`src/rtl/peripheral_ahb_pkg.sv`:
```
// peripheral_ahb_pkg: AHB-Lite encodings and initiator FSM states
package peripheral_ahb_pkg;
   localparam logic [1:0] HTRANS_IDLE   = 2'b00;
   localparam logic [1:0] HTRANS_BUSY   = 2'b01;
   localparam logic [1:0] HTRANS_NONSEQ = 2'b10;
   localparam logic [1:0] HTRANS_SEQ    = 2'b11;
   localparam logic [2:0] HSIZE_BYTE  = 3'b000;
   localparam logic [2:0] HSIZE_HALF  = 3'b001;
   localparam logic [2:0] HSIZE_WORD  = 3'b010;
   localparam logic [2:0] HSIZE_DWORD = 3'b011;
   localparam logic [2:0] HBURST_SINGLE = 3'b000;
   localparam logic HRESP_OKAY  = 1'b0;
   localparam logic HRESP_ERROR = 1'b1;
   typedef enum logic [1:0] {ST_IDLE, ST_ADDR, ST_DATA, ST_RESP} state_e;
endpackage

```
`src/rtl/peripheral_spram_initiator.sv`:
```
// peripheral_spram_initiator: turns single commands into one AHB-Lite SINGLE transfer
// each, with no address/data overlap, and returns one response per command.
module peripheral_spram_initiator
   import peripheral_ahb_pkg::*;
#(
   parameter int          PLEN        = 8,
   parameter int          XLEN        = 32,
   parameter logic [3:0]  HPROT_VALUE = 4'b0011
) (
   input  logic            HRESETn,
   input  logic            HCLK,
   input  logic            cmd_valid,
   output logic            cmd_ready,
   input  logic            cmd_write,
   input  logic [PLEN-1:0] cmd_addr,
   input  logic [XLEN-1:0] cmd_wdata,
   input  logic [2:0]      cmd_size,
   output logic            rsp_valid,
   input  logic            rsp_ready,
   output logic [XLEN-1:0] rsp_rdata,
   output logic            rsp_error,
   output logic            HSEL,
   output logic [PLEN-1:0] HADDR,
   output logic [XLEN-1:0] HWDATA,
   input  logic [XLEN-1:0] HRDATA,
   output logic            HWRITE,
   output logic [2:0]      HSIZE,
   output logic [2:0]      HBURST,
   output logic [3:0]      HPROT,
   output logic [1:0]      HTRANS,
   output logic            HMASTLOCK,
   input  logic            HREADY,
   input  logic            HRESP
);
   localparam logic [2:0] MAX_SIZE = 3'($clog2(XLEN / 8));
   state_e            state_q, state_d;
   logic              write_q;
   logic [PLEN-1:0]   addr_q;
   logic [XLEN-1:0]   wdata_q, rdata_q;
   logic [2:0]        size_q;
   logic              error_q;
   logic              accept, legal;
   logic [PLEN-1:0]   align_mask;
   // Oversized or misaligned commands are answered locally without touching the bus
   assign align_mask = PLEN'((32'd1 << cmd_size) - 32'd1);
   assign legal      = (cmd_size <= MAX_SIZE) && ((cmd_addr & align_mask) == '0);
   assign accept     = cmd_valid && cmd_ready;
   always_ff @(posedge HCLK or negedge HRESETn) begin
      if (!HRESETn) state_q <= ST_IDLE;
      else          state_q <= state_d;
   end
   always_comb begin
      state_d = state_q;
      case (state_q)
         ST_IDLE: state_d = cmd_valid ? (legal ? ST_ADDR : ST_RESP) : ST_IDLE;
         ST_ADDR: state_d = HREADY ? ST_DATA : ST_ADDR;
         ST_DATA: state_d = HREADY ? ST_RESP : ST_DATA;
         ST_RESP: state_d = rsp_ready ? ST_IDLE : ST_RESP;
         default: state_d = ST_IDLE;
      endcase
   end
   always_comb begin
      cmd_ready = state_q == ST_IDLE;
      rsp_valid = state_q == ST_RESP;
      HSEL      = state_q == ST_ADDR;
      HTRANS    = HSEL ? HTRANS_NONSEQ : HTRANS_IDLE;
      HADDR     = HSEL ? addr_q : '0;
      HWRITE    = HSEL && write_q;
      HSIZE     = HSEL ? size_q : HSIZE_BYTE;
      HWDATA    = (state_q == ST_DATA && write_q) ? wdata_q : '0;
   end
   assign HBURST    = HBURST_SINGLE;
   assign HPROT     = HPROT_VALUE;
   assign HMASTLOCK = 1'b0;
   assign rsp_rdata = rdata_q;
   assign rsp_error = error_q;
   // The error status is taken only on the completing (HREADY=1) data cycle
   always_ff @(posedge HCLK or negedge HRESETn) begin
      if (!HRESETn) begin
         write_q <= 1'b0;
         addr_q  <= '0;
         wdata_q <= '0;
         size_q  <= '0;
         rdata_q <= '0;
         error_q <= 1'b0;
      end else if (accept) begin
         write_q <= cmd_write;
         addr_q  <= cmd_addr;
         wdata_q <= cmd_wdata;
         size_q  <= cmd_size;
         rdata_q <= '0;
         error_q <= !legal;
      end else if (state_q == ST_DATA && HREADY) begin
         rdata_q <= write_q ? '0 : HRDATA;
         error_q <= HRESP == HRESP_ERROR;
      end
   end
endmodule

```
`config.mk`:
```
export PLATFORM = ihp-sg13g2
export DESIGN_NAME = peripheral_spram_initiator
export DESIGN_NICKNAME = d
export VERILOG_FILES = /design/src/rtl/peripheral_ahb_pkg.sv /design/src/rtl/peripheral_spram_initiator.sv
export SDC_FILE = /design/constraint.sdc
export NUM_CORES = 1
export LEC_CHECK = 0
export BUFFER_PORTS_ARGS = -buffer_cell sg13g2_buf_2
export CAP_MARGIN = 0
export CORE_MARGIN = 22
export CORE_UTILIZATION = 25
export CTS_BUF_LIST = sg13g2_buf_4 sg13g2_buf_8
export CTS_CLUSTER_DIAMETER = 30
export DETAILED_ROUTE_END_ITERATION = 7
export GPL_TIMING_DRIVEN = 0
export PLACE_DENSITY = 0.43
export SLEW_MARGIN = 20
export SYNTH_ARGS = -nofsm -noshare
export SYNTH_HDL_FRONTEND = slang
export SYNTH_SLANG_ARGS = --single-unit
```
`constraint.sdc`:
```
create_clock -name HCLK -period 2.47 [get_ports HCLK]
set_input_delay 0.3705 -clock HCLK [delete_from_list [all_inputs] [get_ports HCLK]]
set_output_delay 0.3705 -clock HCLK [all_outputs]
set_load 0.05 [all_outputs]
```
# After elaboration in Yosys (flattened, before gate mapping)
# Cells that the tools add are included.
[totals]
romBits = 0
word_cells = 38
ramBits = 0
latch_bits = 0
reg_bits = 79
n_memories = 0
[op_classes]
n_shift = 1
n_mux = 15
div = 0
addsub = 1
magnitude_cmp = 1
n_reduce_logical = 9
n_eq_ne = 3
n_mul = 0
bitwise_logic = 1
[op_table]
columns = ["op", "count"]
rows = [
  ["32-bit two-way mux", 4],
  ["2-bit two-way mux", 5],
  ["8-bit AND", 1],
  ["8-bit logical NOT", 1],
  ["8-bit two-way mux", 1],
  ["2-bit one-hot mux with 4 select lines", 1],
  ["1-bit by 3-bit left shift with 8-bit output (first input constant)", 1],
  ["8-bit by 1-bit subtractor with 8-bit output (second input constant)", 1],
  ["1-bit logical AND", 5],
  ["2-bit == test (second input constant)", 2],
  ["3-bit by 2-bit <= comparator with 1-bit output (second input constant)", 1],
  ["1-bit two-way mux", 3],
  ["3-bit two-way mux", 1],
  ["2-bit by 1-bit == test with 1-bit output (second input constant)", 1],
  ["2-bit logical NOT", 1],
  ["2-bit nonzero test", 1],
  ["1-bit logical NOT", 1],
]

# Logic depth before layout (Yosys ltp)
# Gate-level depths: netlist of the first run.
[depth]
depth_word = 8
depth_mapped = 7
depth_no_buf = 4

# Worst setup path after synthesis of the first run
# OpenSTA, ideal clock, no wires.
[synth_timing]
path_kind = "register to output"
from = "register state_q[0]"
to = "output HADDR[0]"
path_buffers = 1
path_slack_ps = 1120
required_time_ps = 2099
stages_incl_launch_ff = 5
t_arrival_ps = 979
path_cell_list = "dfrbpq_1 inv_1 nor2_1 buf_1 and2_1"
[synth_via]
elab_chain_cells = 2
[synth_rtl]
columns = ["item", "line", "text"]
rows = [
  ["start: declaration", "peripheral_spram_initiator.sv:36", "state_e state_q, state_d;"],
  ["start signal: assignment", "peripheral_spram_initiator.sv:50", "else state_q <= state_d;"],
  ["2-bit by 1-bit == test with 1-bit output", "peripheral_spram_initiator.sv:65", "HSEL = state_q == ST_ADDR;"],
  ["via HSEL", "peripheral_spram_initiator.sv:22", "output logic HSEL,"],
  ["8-bit two-way mux", "peripheral_spram_initiator.sv:67", "HADDR = HSEL ? addr_q : '0;"],
  ["end: declaration", "peripheral_spram_initiator.sv:23", "output logic [PLEN-1:0] HADDR,"],
]
# The timed path passes the listed nets, and every way through them passes these cells.

# Worst setup path after layout of the first run
[layout_timing]
from = "register state_q[1]"
to = "output HWDATA[25]"
[layout_via]
elab_chain_cells = 3
[layout_rtl]
columns = ["item", "line", "text"]
rows = [
  ["2-bit == test", "peripheral_spram_initiator.sv:70", "HWDATA = (state_q == ST_DATA && write_q) ? wdata_q : '0;"],
  ["1-bit logical AND", "peripheral_spram_initiator.sv:70", ""],
  ["32-bit two-way mux", "peripheral_spram_initiator.sv:70", ""],
  ["end: declaration", "peripheral_spram_initiator.sv:24", "output logic [XLEN-1:0] HWDATA,"],
]
# No other way between the ends.

==> results.yml, run 1 <==
final_layout:
  diodes: 0
  final_nets: 585
  fin_util: 0.344
  n_fill_cell: 1621
  final_common_cell: "buf_2"
  area_growth_syn_to_layout_pct: 33.7
  mostFrequentLayoutCells: "buf_2 (163), dfrbpq_1 (79), and2_1 (47)"
  drive_gt1_frac: 0.400
  instances_no_fill: 502
sta:
  finalSetupViolations: 0
  hold_viol: 0
  fin_skew_ps: 2.61
  grt_setup_unrepaired: "false"
  fanout_violations: 1
  min_period_over_period: 0.714
  worst-slew-pin-transition_ps: 306
  fin_crit_ps: 1760
  timing.slew.headroom: 0.878
  finalMaxSlewViolations: 0
  max_clock_freq_mhz: 567
  setup-tns-final_ps: 0
run_status:
  status: "finished, violations left"
  violations: "fanout limit"
cts:
  clockBufferDepth: 2
  cts_tree: "built"
  ctsHoldBuffers: 0
  clk_latency_ps: 230
  cts_setup_buffers: 0
  cts_root_buf: "buf_8"
  htree_num_levels: 4
  cts_resized: 0
  path_clk_slew_ps: 30
  cts_sinks: 79
  cts_buffers: 17
global_routing:
  grt_pass1_vias: 3121
  grt_first_pass_wirelength_mm: 23.9
  overflow: 0
  grt_max_degree: 17
  use_metal3: 0.0967
  grt_use_metal4: 0
  antenna_found_initial: 0
  grt.total_usage: 0.0545
  grt-busiest-layer: "Metal2"
  use_metal2: 0.124
power:
  p_sw_uw: 1630
  power_frac_comb: 0.357
  switching_share: 0.303
  pwr-share-seq: 0.487
  leakage_uw: 1.06
  ir_drop_v: 0.00537
  clock_power_share: 0.156
  intPower_uw: 3760
  cellPowerDensity_mw_per_mm2: 638
routing:
  wire_per_inst_um: 32.8
  drt_pass1_iterations: 4
  drc: 0
  first_iter_violations: 60
  routed_wl_mm: 16.5
  vias_per_cell: 5.25
  num_vias: 2637
  ant_nets: 0
job:
  drv_cap: 0
critical_path:
  worst-path-buf-inv: 5
  r2r_start: "state_q[0]"
  arrival_ps: 1390
  worst-path-stages: 8
  crit_path_max_fanout: 8
  crit_path_cell_trace: "buf_8 -> nor2b_1 -> and2_1 -> buf_2 -> buf_8 -> buf_1 -> and2_1 -> buf_2"
  critPathCapture: "HWDATA[25]"
  reg2reg_to: "wdata_q[8]"
  worstSetupStartpointType: "flop"
  path_class: "flop to output port"
  worstSetupEndpointType: "output port"
  rr_worst_depth: 7
  r2r_setup_slack_ps: 1030
  cpMaxStageDelayCell: "dfrbpq_1"
  slowest_delay_ps: 190
  worstPathRequired_ps: 2100
  cp-startpoint: "state_q[1]"
  cp_top_family: "buffers and inverters"
logic_synthesis:
  synth_comb_area_leader: "multiplexers"
  synth.avg_cell_area_um2: 22.0
  synthSimpleGateAreaFrac: 0.0874
  ys_types: 23
  synth-compound-area-share: 0.0636
  ys_seq_area_frac: 0.613
  synth_cells: 287
  syn-cell-area_mm2: 0.00631
  synthXorXnorAreaFrac: 0
  synth_seq_cells: 79
  ys_warn_count: 1
  synth.area.mux_share: 0.133
die:
  die_x_um: 203
  die_y_um: 203
  initial_core_util: 0.257
  core_area_mm2: 0.0245
  io_pins: 172
  rows: 41
  die-area_mm2: 0.0412
  tapCellCount: 0
place:
  hpwlAfterDp_mm: 13.6
  placed_cells: 484
  gp_congestion: 0.594
  portBuffers: 162
min_path:
  hold_class: "flop to flop"
==> worst min-delay path by stage <==
stage | start | end | slack [ps] | cells past startpoint
CTS | rsp_error | rsp_error | 290 | 2
floorplan | addr_q[0] | addr_q[0] | 300 | 1
global placement | rsp_error | rsp_error | 270 | 2
global route | HRDATA[15] | rsp_rdata[15] | 290 | 3
detailed placement | rsp_error | rsp_error | 280 | 2
finish | rsp_error | rsp_error | 280 | 2
==> metrics by stage <==
step / total power [uW] / hold slack (ps) / cell area [um2] / worst slack, ps
after floorplan: 4000 / 298 / 6360 / 1120
after detailed placement: 4610 / 277 / 8040 / 872
after global placement: 4550 / 275 / 7830 / 773
final: 5390 / 282 / 8440 / 706
after CTS: 5470 / 287 / 8440 / 637
after global routing: 5660 / 286 / 8440 / 549
==> synthesized netlist by cell type <==
master	n	area share
or2_1	1	0.0014
o21ai_1	3	0.0043
nor3_1	2	0.0029
mux2_2	2	0.0063
nor2_2	1	0.0017
buf_8	15	0.056
a22oi_1	32	0.055
nand2_2	2	0.0034
nand3_1	1	0.0014
and2_1	47	0.068
nor2b_1	2	0.0029
nor2_1	3	0.0034
tielo	1	0.0011
a21oi_1	3	0.0043
dfrbpq_1	79	0.61
buf_4	1	0.0023
buf_2	1	0.0014
tiehi	1	0.0011
nand2_1	1	0.0011
inv_1	33	0.028
buf_1	11	0.013
mux2_1	44	0.13
nand2b_1	1	0.0014
==> cell type report <==
| class | count | area, um2 | area share |
|---|---|---|---|
| sequential | 79 | 3870 | 0.458 |
| timing repair buffer | 190 | 1670 | 0.198 |
| inverter | 33 | 180 | 0.0213 |
| buffer | 28 | 457 | 0.0541 |
| multi-input combinational | 145 | 1790 | 0.212 |
| clock buffer | 17 | 401 | 0.0475 |
| tie | 9 | 65.3 | 0.00774 |
| clock inverter | 1 | 5.44 | 0.000645 |
==> state kept, by name, indices dropped and copies added (netlist names) <==
| name | flops |
|---|---|
| addr_q | 8 |
| rsp_error | 1 |
| rsp_rdata | 32 |
| size_q | 3 |
| state_q | 2 |
| wdata_q | 32 |
| write_q | 1 |
==> metal layers <==
metal	routed length [um]	vias to the layer above	part of all wire
Metal5	0	-	0
Metal4	106	0	0.0064
Metal3	8070	8	0.49
Metal2	8310	1204	0.50
Metal1	-	1425	-
==> worst reg2reg max path, stage delays in order (launching register included) <==
cell and delay [ps]:
dfrbpq_1 240, nor2_2 90, nand2_2 50, buf_8 80, buf_1 260, buf_8 160, buf_1 220, mux2_1 220
==> power by group through the flow <==
stage          Clock (uW)  Sequential, uW  Combinational [uW]
2_1_floorplan           0            2840                1160
3_3_place_gp            0            2640                1910
3_5_place_dp            0            2640                1970
4_1_cts               871            2630                1970
5_1_grt               921            2660                2070
6_report              841            2620                1930
==> logic make-up after synthesis <==
family / after synthesis
multiplexers: 46
buffers and inverters: 61
AO/OA/AOI/OAI: 38
AND/OR/NAND/NOR: 61
other: 2
flip-flops: 79
Note: power is estimated with default switching activity, not from simulation.
==> inputs of run 2 (changes only) <==
==> constraint.sdc (replaced) <==
create_clock -name HCLK -period 1.7 [get_ports HCLK]
set_input_delay 0.255 -clock HCLK [delete_from_list [all_inputs] [get_ports HCLK]]
set_output_delay 0.255 -clock HCLK [all_outputs]
set_load 0.05 [all_outputs]
==> run 2 against run 1 <==
  * Total power increased by 46%
  * Critical endpoint is now HWDATA[29]
  * Core utilization is 0.074 points higher
  * Clock power is 45% higher
  * The run still ends with fanout limit unresolved
==> results.yml, run 2 (synthesized netlist as in run 1, its figures left out) <==
run_status:
  status: "finished, violations left"
  violations: "fanout limit"
final_layout:
  n_fill_cell: 1620
  diodes: 0
  final_common_cell: "buf_2"
  mostFrequentLayoutCells: "buf_2 (165), dfrbpq_1 (79), and2_1 (47)"
  seqCellArea_mm2: 0.00387
  area_growth_syn_to_layout_pct: 34.0
  drive_gt1_frac: 0.408
  finish.instance_area_mm2: 0.00846
  multi_input_area_mm2: 0.00179
  final_nets: 585
cts:
  clockBufferDepth: 2
  cts_sinks: 79
  ctsHoldBuffers: 0
  cts_buffers: 17
  cts_resized: 2
  cts_tree: "built"
  path_clk_slew_ps: 30
  cts_setup_buffers: 0
  clk_latency_ps: 230
  htree_num_levels: 4
  cts_root_buf: "buf_8"
die:
  core_area_mm2: 0.0245
  die_y_um: 203
  initial_core_util: 0.257
  io_pins: 172
  rows: 41
  die_x_um: 203
  die-area_mm2: 0.0412
  tapCellCount: 0
global_routing:
  antenna_found_initial: 0
  grt.total_usage: 0.0545
  grt_pass1_vias: 3119
  overflow: 0
  grt_first_pass_wirelength_mm: 23.9
  grt_max_degree: 17
routing:
  wire_per_inst_um: 32.8
  drc: 0
  num_vias: 2641
  ant_nets: 0
  wl_metal2_mm: 8.33
  route.metal4.wl_um: 45
  routed_wl_mm: 16.5
  drt_pass1_iterations: 4
  highest_layer: "Metal4"
  vias_per_cell: 5.26
  wl_metal3_mm: 8.11
  first_iter_violations: 64
critical_path:
  r2r_start: "state_q[0]"
  worstSetupEndpointType: "output port"
  rr_worst_depth: 7
  path_class: "flop to output port"
  arrival_ps: 1300
  r2r_setup_slack_ps: 240
  cp-startpoint: "state_q[1]"
  worstPathRequired_ps: 1440
  critPathCapture: "HWDATA[29]"
  worstSetupStartpointType: "flop"
  crit_path_max_fanout: 8
  reg2reg_to: "wdata_q[8]"
sta:
  grt_setup_unrepaired: "false"
  fin_skew_ps: 2.65
  fin_crit_ps: 1560
  setup-tns-final_ps: 0
  fanout_violations: 1
  hold_viol: 0
  min_period_over_period: 0.916
  finalSetupViolations: 0
  timing.slew.headroom: 0.873
  max_clock_freq_mhz: 642
  finalMaxSlewViolations: 0
  worst-slew-pin-transition_ps: 318
power:
  ir_drop_v: 0.00780
  leakage_uw: 1.06
  cellPowerDensity_mw_per_mm2: 928
place:
  hpwlAfterDp_mm: 13.6
  dpl-instance-area_mm2: 0.00804
  gp_congestion: 0.594
  portBuffers: 162
min_path:
  hold_class: "input port to flop"
job:
  drv_cap: 0
-- run 2: cell types whose count changed in the layout (fill, tap and decap cells not counted) --
cell | before | now
buf_4 | 1 | 3
buf_2 | 163 | 165
buf_1 | 39 | 35
-- run 2: worst max-delay path, cell delays in order, from the launching register on --
cell and delay [ps]:
dfrbpq_1 190, buf_8 80, nor2b_1 120, and2_1 110, buf_4 110, buf_8 80, buf_2 110, and2_1 110
buf_2 150
-- run 2: per-layer routing --
layer   track usage  up-vias
Metal5            0        -
Metal2        0.123     1212
Metal3       0.0971        4
Metal4            0        0
Metal1            -     1425
-- run 2: worst min path at each step --
stage / depth (start not counted) / end / startpoint / slack [ps]
after floorplan: 1 / addr_q[0] / addr_q[0] / 300
after global placement: 2 / rsp_error / rsp_error / 270
after detailed placement: 2 / rsp_error / rsp_error / 280
after CTS: 3 / rsp_rdata[28] / HRDATA[28] / 170
after global routing: 3 / rsp_rdata[15] / HRDATA[15] / 170
final: 3 / rsp_rdata[3] / HRDATA[3] / 200
-- run 2: stage by stage --
step                       util  cells  worst slack (ps)  power (uW)  hold WS (ps)
after floorplan               -    294               466        5820           298
after global routing      0.345    502              17.5        8240           171
final                     0.345    502               143        7850           200
after global placement    0.319    456               118        6610           275
after CTS                 0.344    502              7.10        7950           174
after detailed placement  0.327    484               218        6690           277
-- run 2: power breakdown --
part | internal (uW) | switching, uW | total, uW
sequential | 3580 | 233 | 3810
combinational | 1170 | 1650 | 2820
clock | 728 | 493 | 1220
-- run 2: cell type report --
class / count / area share
tie: 9 / 0.00772
clock buffer: 17 / 0.0474
multi-input combinational: 145 / 0.212
sequential: 79 / 0.457
inverter: 33 / 0.0212
buffer: 28 / 0.0547
timing repair buffer: 190 / 0.199
clock inverter: 1 / 0.000643
==> inputs of run 3 (changes only) <==
--- a/config.mk
+++ b/config.mk
@@ -7,6 +7,7 @@
 export LEC_CHECK = 0
 export BUFFER_PORTS_ARGS = -buffer_cell sg13g2_buf_2
 export CAP_MARGIN = 0
+export CORE_ASPECT_RATIO = 0.75
 export CORE_MARGIN = 22
 export CORE_UTILIZATION = 25
 export CTS_BUF_LIST = sg13g2_buf_4 sg13g2_buf_8
==> run 3 against run 2 <==
  * The run still ends with fanout limit unresolved
  * Register-to-register slack is essentially flat
  * Die area grew 0.35%
  * Critical path type unchanged
  * Sequential power about the same
  * Highest routed layer is now Metal3
==> results.yml, run 3 (synthesized netlist as in run 1, its figures left out) <==
sta:
  timing.slew.headroom: 0.865
  finalSetupViolations: 0
  min_period_over_period: 0.928
  setup-tns-final_ps: 0
  hold_viol: 0
  max_clock_freq_mhz: 634
  grt_setup_unrepaired: "false"
  worst-slew-pin-transition_ps: 339
  fin_skew_ps: 1.95
  finalMaxSlewViolations: 0
  fin_crit_ps: 1580
  fanout_violations: 1
routing:
  highest_layer: "Metal3"
  first_iter_violations: 73
  vias_per_cell: 5.26
  wl_metal3_mm: 8.67
  route.metal4.wl_um: 0
  routed_wl_mm: 16.4
  drc: 0
  num_vias: 2642
  wire_per_inst_um: 32.8
  wl_metal2_mm: 7.77
  ant_nets: 0
  drt_pass1_iterations: 4
critical_path:
  worstPathRequired_ps: 1440
  path_class: "flop to output port"
  worstSetupEndpointType: "output port"
  worstSetupStartpointType: "flop"
  crit_path_max_fanout: 8
  crit_path_cell_trace: "buf_8 -> nor2b_1 -> and2_1 -> buf_2 -> buf_8 -> buf_2 -> and2_1 -> buf_2"
  cpMaxStageDelayCell: "dfrbpq_1"
  rr_worst_depth: 7
  path_common_cell: "buf_2"
  slowest_delay_ps: 190
  arrival_ps: 1320
place:
  hpwlAfterDp_mm: 13.5
  gp_congestion: 0.586
  portBuffers: 162
cts:
  ctsHoldBuffers: 0
  cts_sinks: 79
  htree_num_levels: 4
  cts_root_buf: "buf_8"
  cts_buffers: 17
  clk_latency_ps: 220
  cts_setup_buffers: 0
  path_clk_slew_ps: 30
  clockBufferDepth: 2
  cts_tree: "built"
global_routing:
  antenna_found_initial: 0
  grt.total_usage: 0.0533
  grt_max_degree: 17
  grt_first_pass_wirelength_mm: 23.7
  overflow: 0
  grt_pass1_vias: 3130
die:
  io_pins: 172
  die-area_mm2: 0.0413
  tapCellCount: 0
  die_y_um: 182
  initial_core_util: 0.253
  core_area_mm2: 0.0250
  die_x_um: 228
  rows: 36
final_layout:
  n_fill_cell: 1642
  final_common_cell: "buf_2"
  final_nets: 585
  area_growth_syn_to_layout_pct: 34.0
  diodes: 0
  mostFrequentLayoutCells: "buf_2 (166), dfrbpq_1 (79), and2_1 (47)"
  drive_gt1_frac: 0.410
  fin_util: 0.339
job:
  drv_cap: 0
power:
  total_power_uw: 7850
  leakage_uw: 1.08
  ir_drop_v: 0.00637
  cellPowerDensity_mw_per_mm2: 928
min_path:
  hold_class: "input port to flop"
  hold_depth: 3
run_status:
  violations: "fanout limit"
  status: "finished, violations left"
-- run 3: timing repair --
item / 4_1_cts / 5_1_grt
setup endpoints to repair: 8 / 24
resized for setup: 2 / 4
hold endpoints to repair: 0 / 0
gates cloned: 0 / 0
-- run 3: worst paths after layout --
check                            from            end  slack [ps]
setup / recovery           state_q[1]      HWDATA[9]         120
hold / removal             HRDATA[26]  rsp_rdata[26]         210
setup reg to reg           state_q[0]      addr_q[3]         250
hold reg to reg             rsp_error      rsp_error         280
max in group asynchronous     HRESETn  rsp_rdata[13]         690
min in group asynchronous     HRESETn     state_q[0]         430
-- run 3: power breakdown --
group	internal, uW	switching (uW)
Sequential	3580	230
Combinational	1170	1660
Clock	729	493
Total	5470	2380
-- run 3: per-layer routing --
metal / track usage / vias up
Metal5: 0 / -
Metal1: - / 1432
Metal4: 0 / 0
Metal3: 0.102 / 0
Metal2: 0.112 / 1210
-- run 3: worst max-delay path: cells and delay by family, from the launching register on --
kind	cells	cell delay, ps
simple gates	3	330
buf+inv	5	590
flops	1	190
-- run 3: through the flow --
step / setup slack [ps] / instances / cell area, um2 / hold slack (ps)
2_1_floorplan: 466 / 294 / 6360 / 298
6_report: 122 / 502 / 8460 / 208
3_3_place_gp: 136 / 456 / 7830 / 277
3_5_place_dp: 197 / 484 / 8040 / 283
5_1_grt: 5.08 / 502 / 8460 / 182
4_1_cts: 28.9 / 502 / 8450 / 183
-- run 3: layout make-up --
class / instances / area (um2) / area share
Inverter: 33 / 180 / 0.0212
Multi-Input combinational cell: 145 / 1800 / 0.212
Buffer: 28 / 457 / 0.0540
Timing Repair Buffer: 190 / 1690 / 0.199
Sequential cell: 79 / 3870 / 0.457
Clock inverter: 1 / 5.44 / 0.000643
Tie cell: 9 / 65.3 / 0.00772
Clock buffer: 17 / 401 / 0.0474
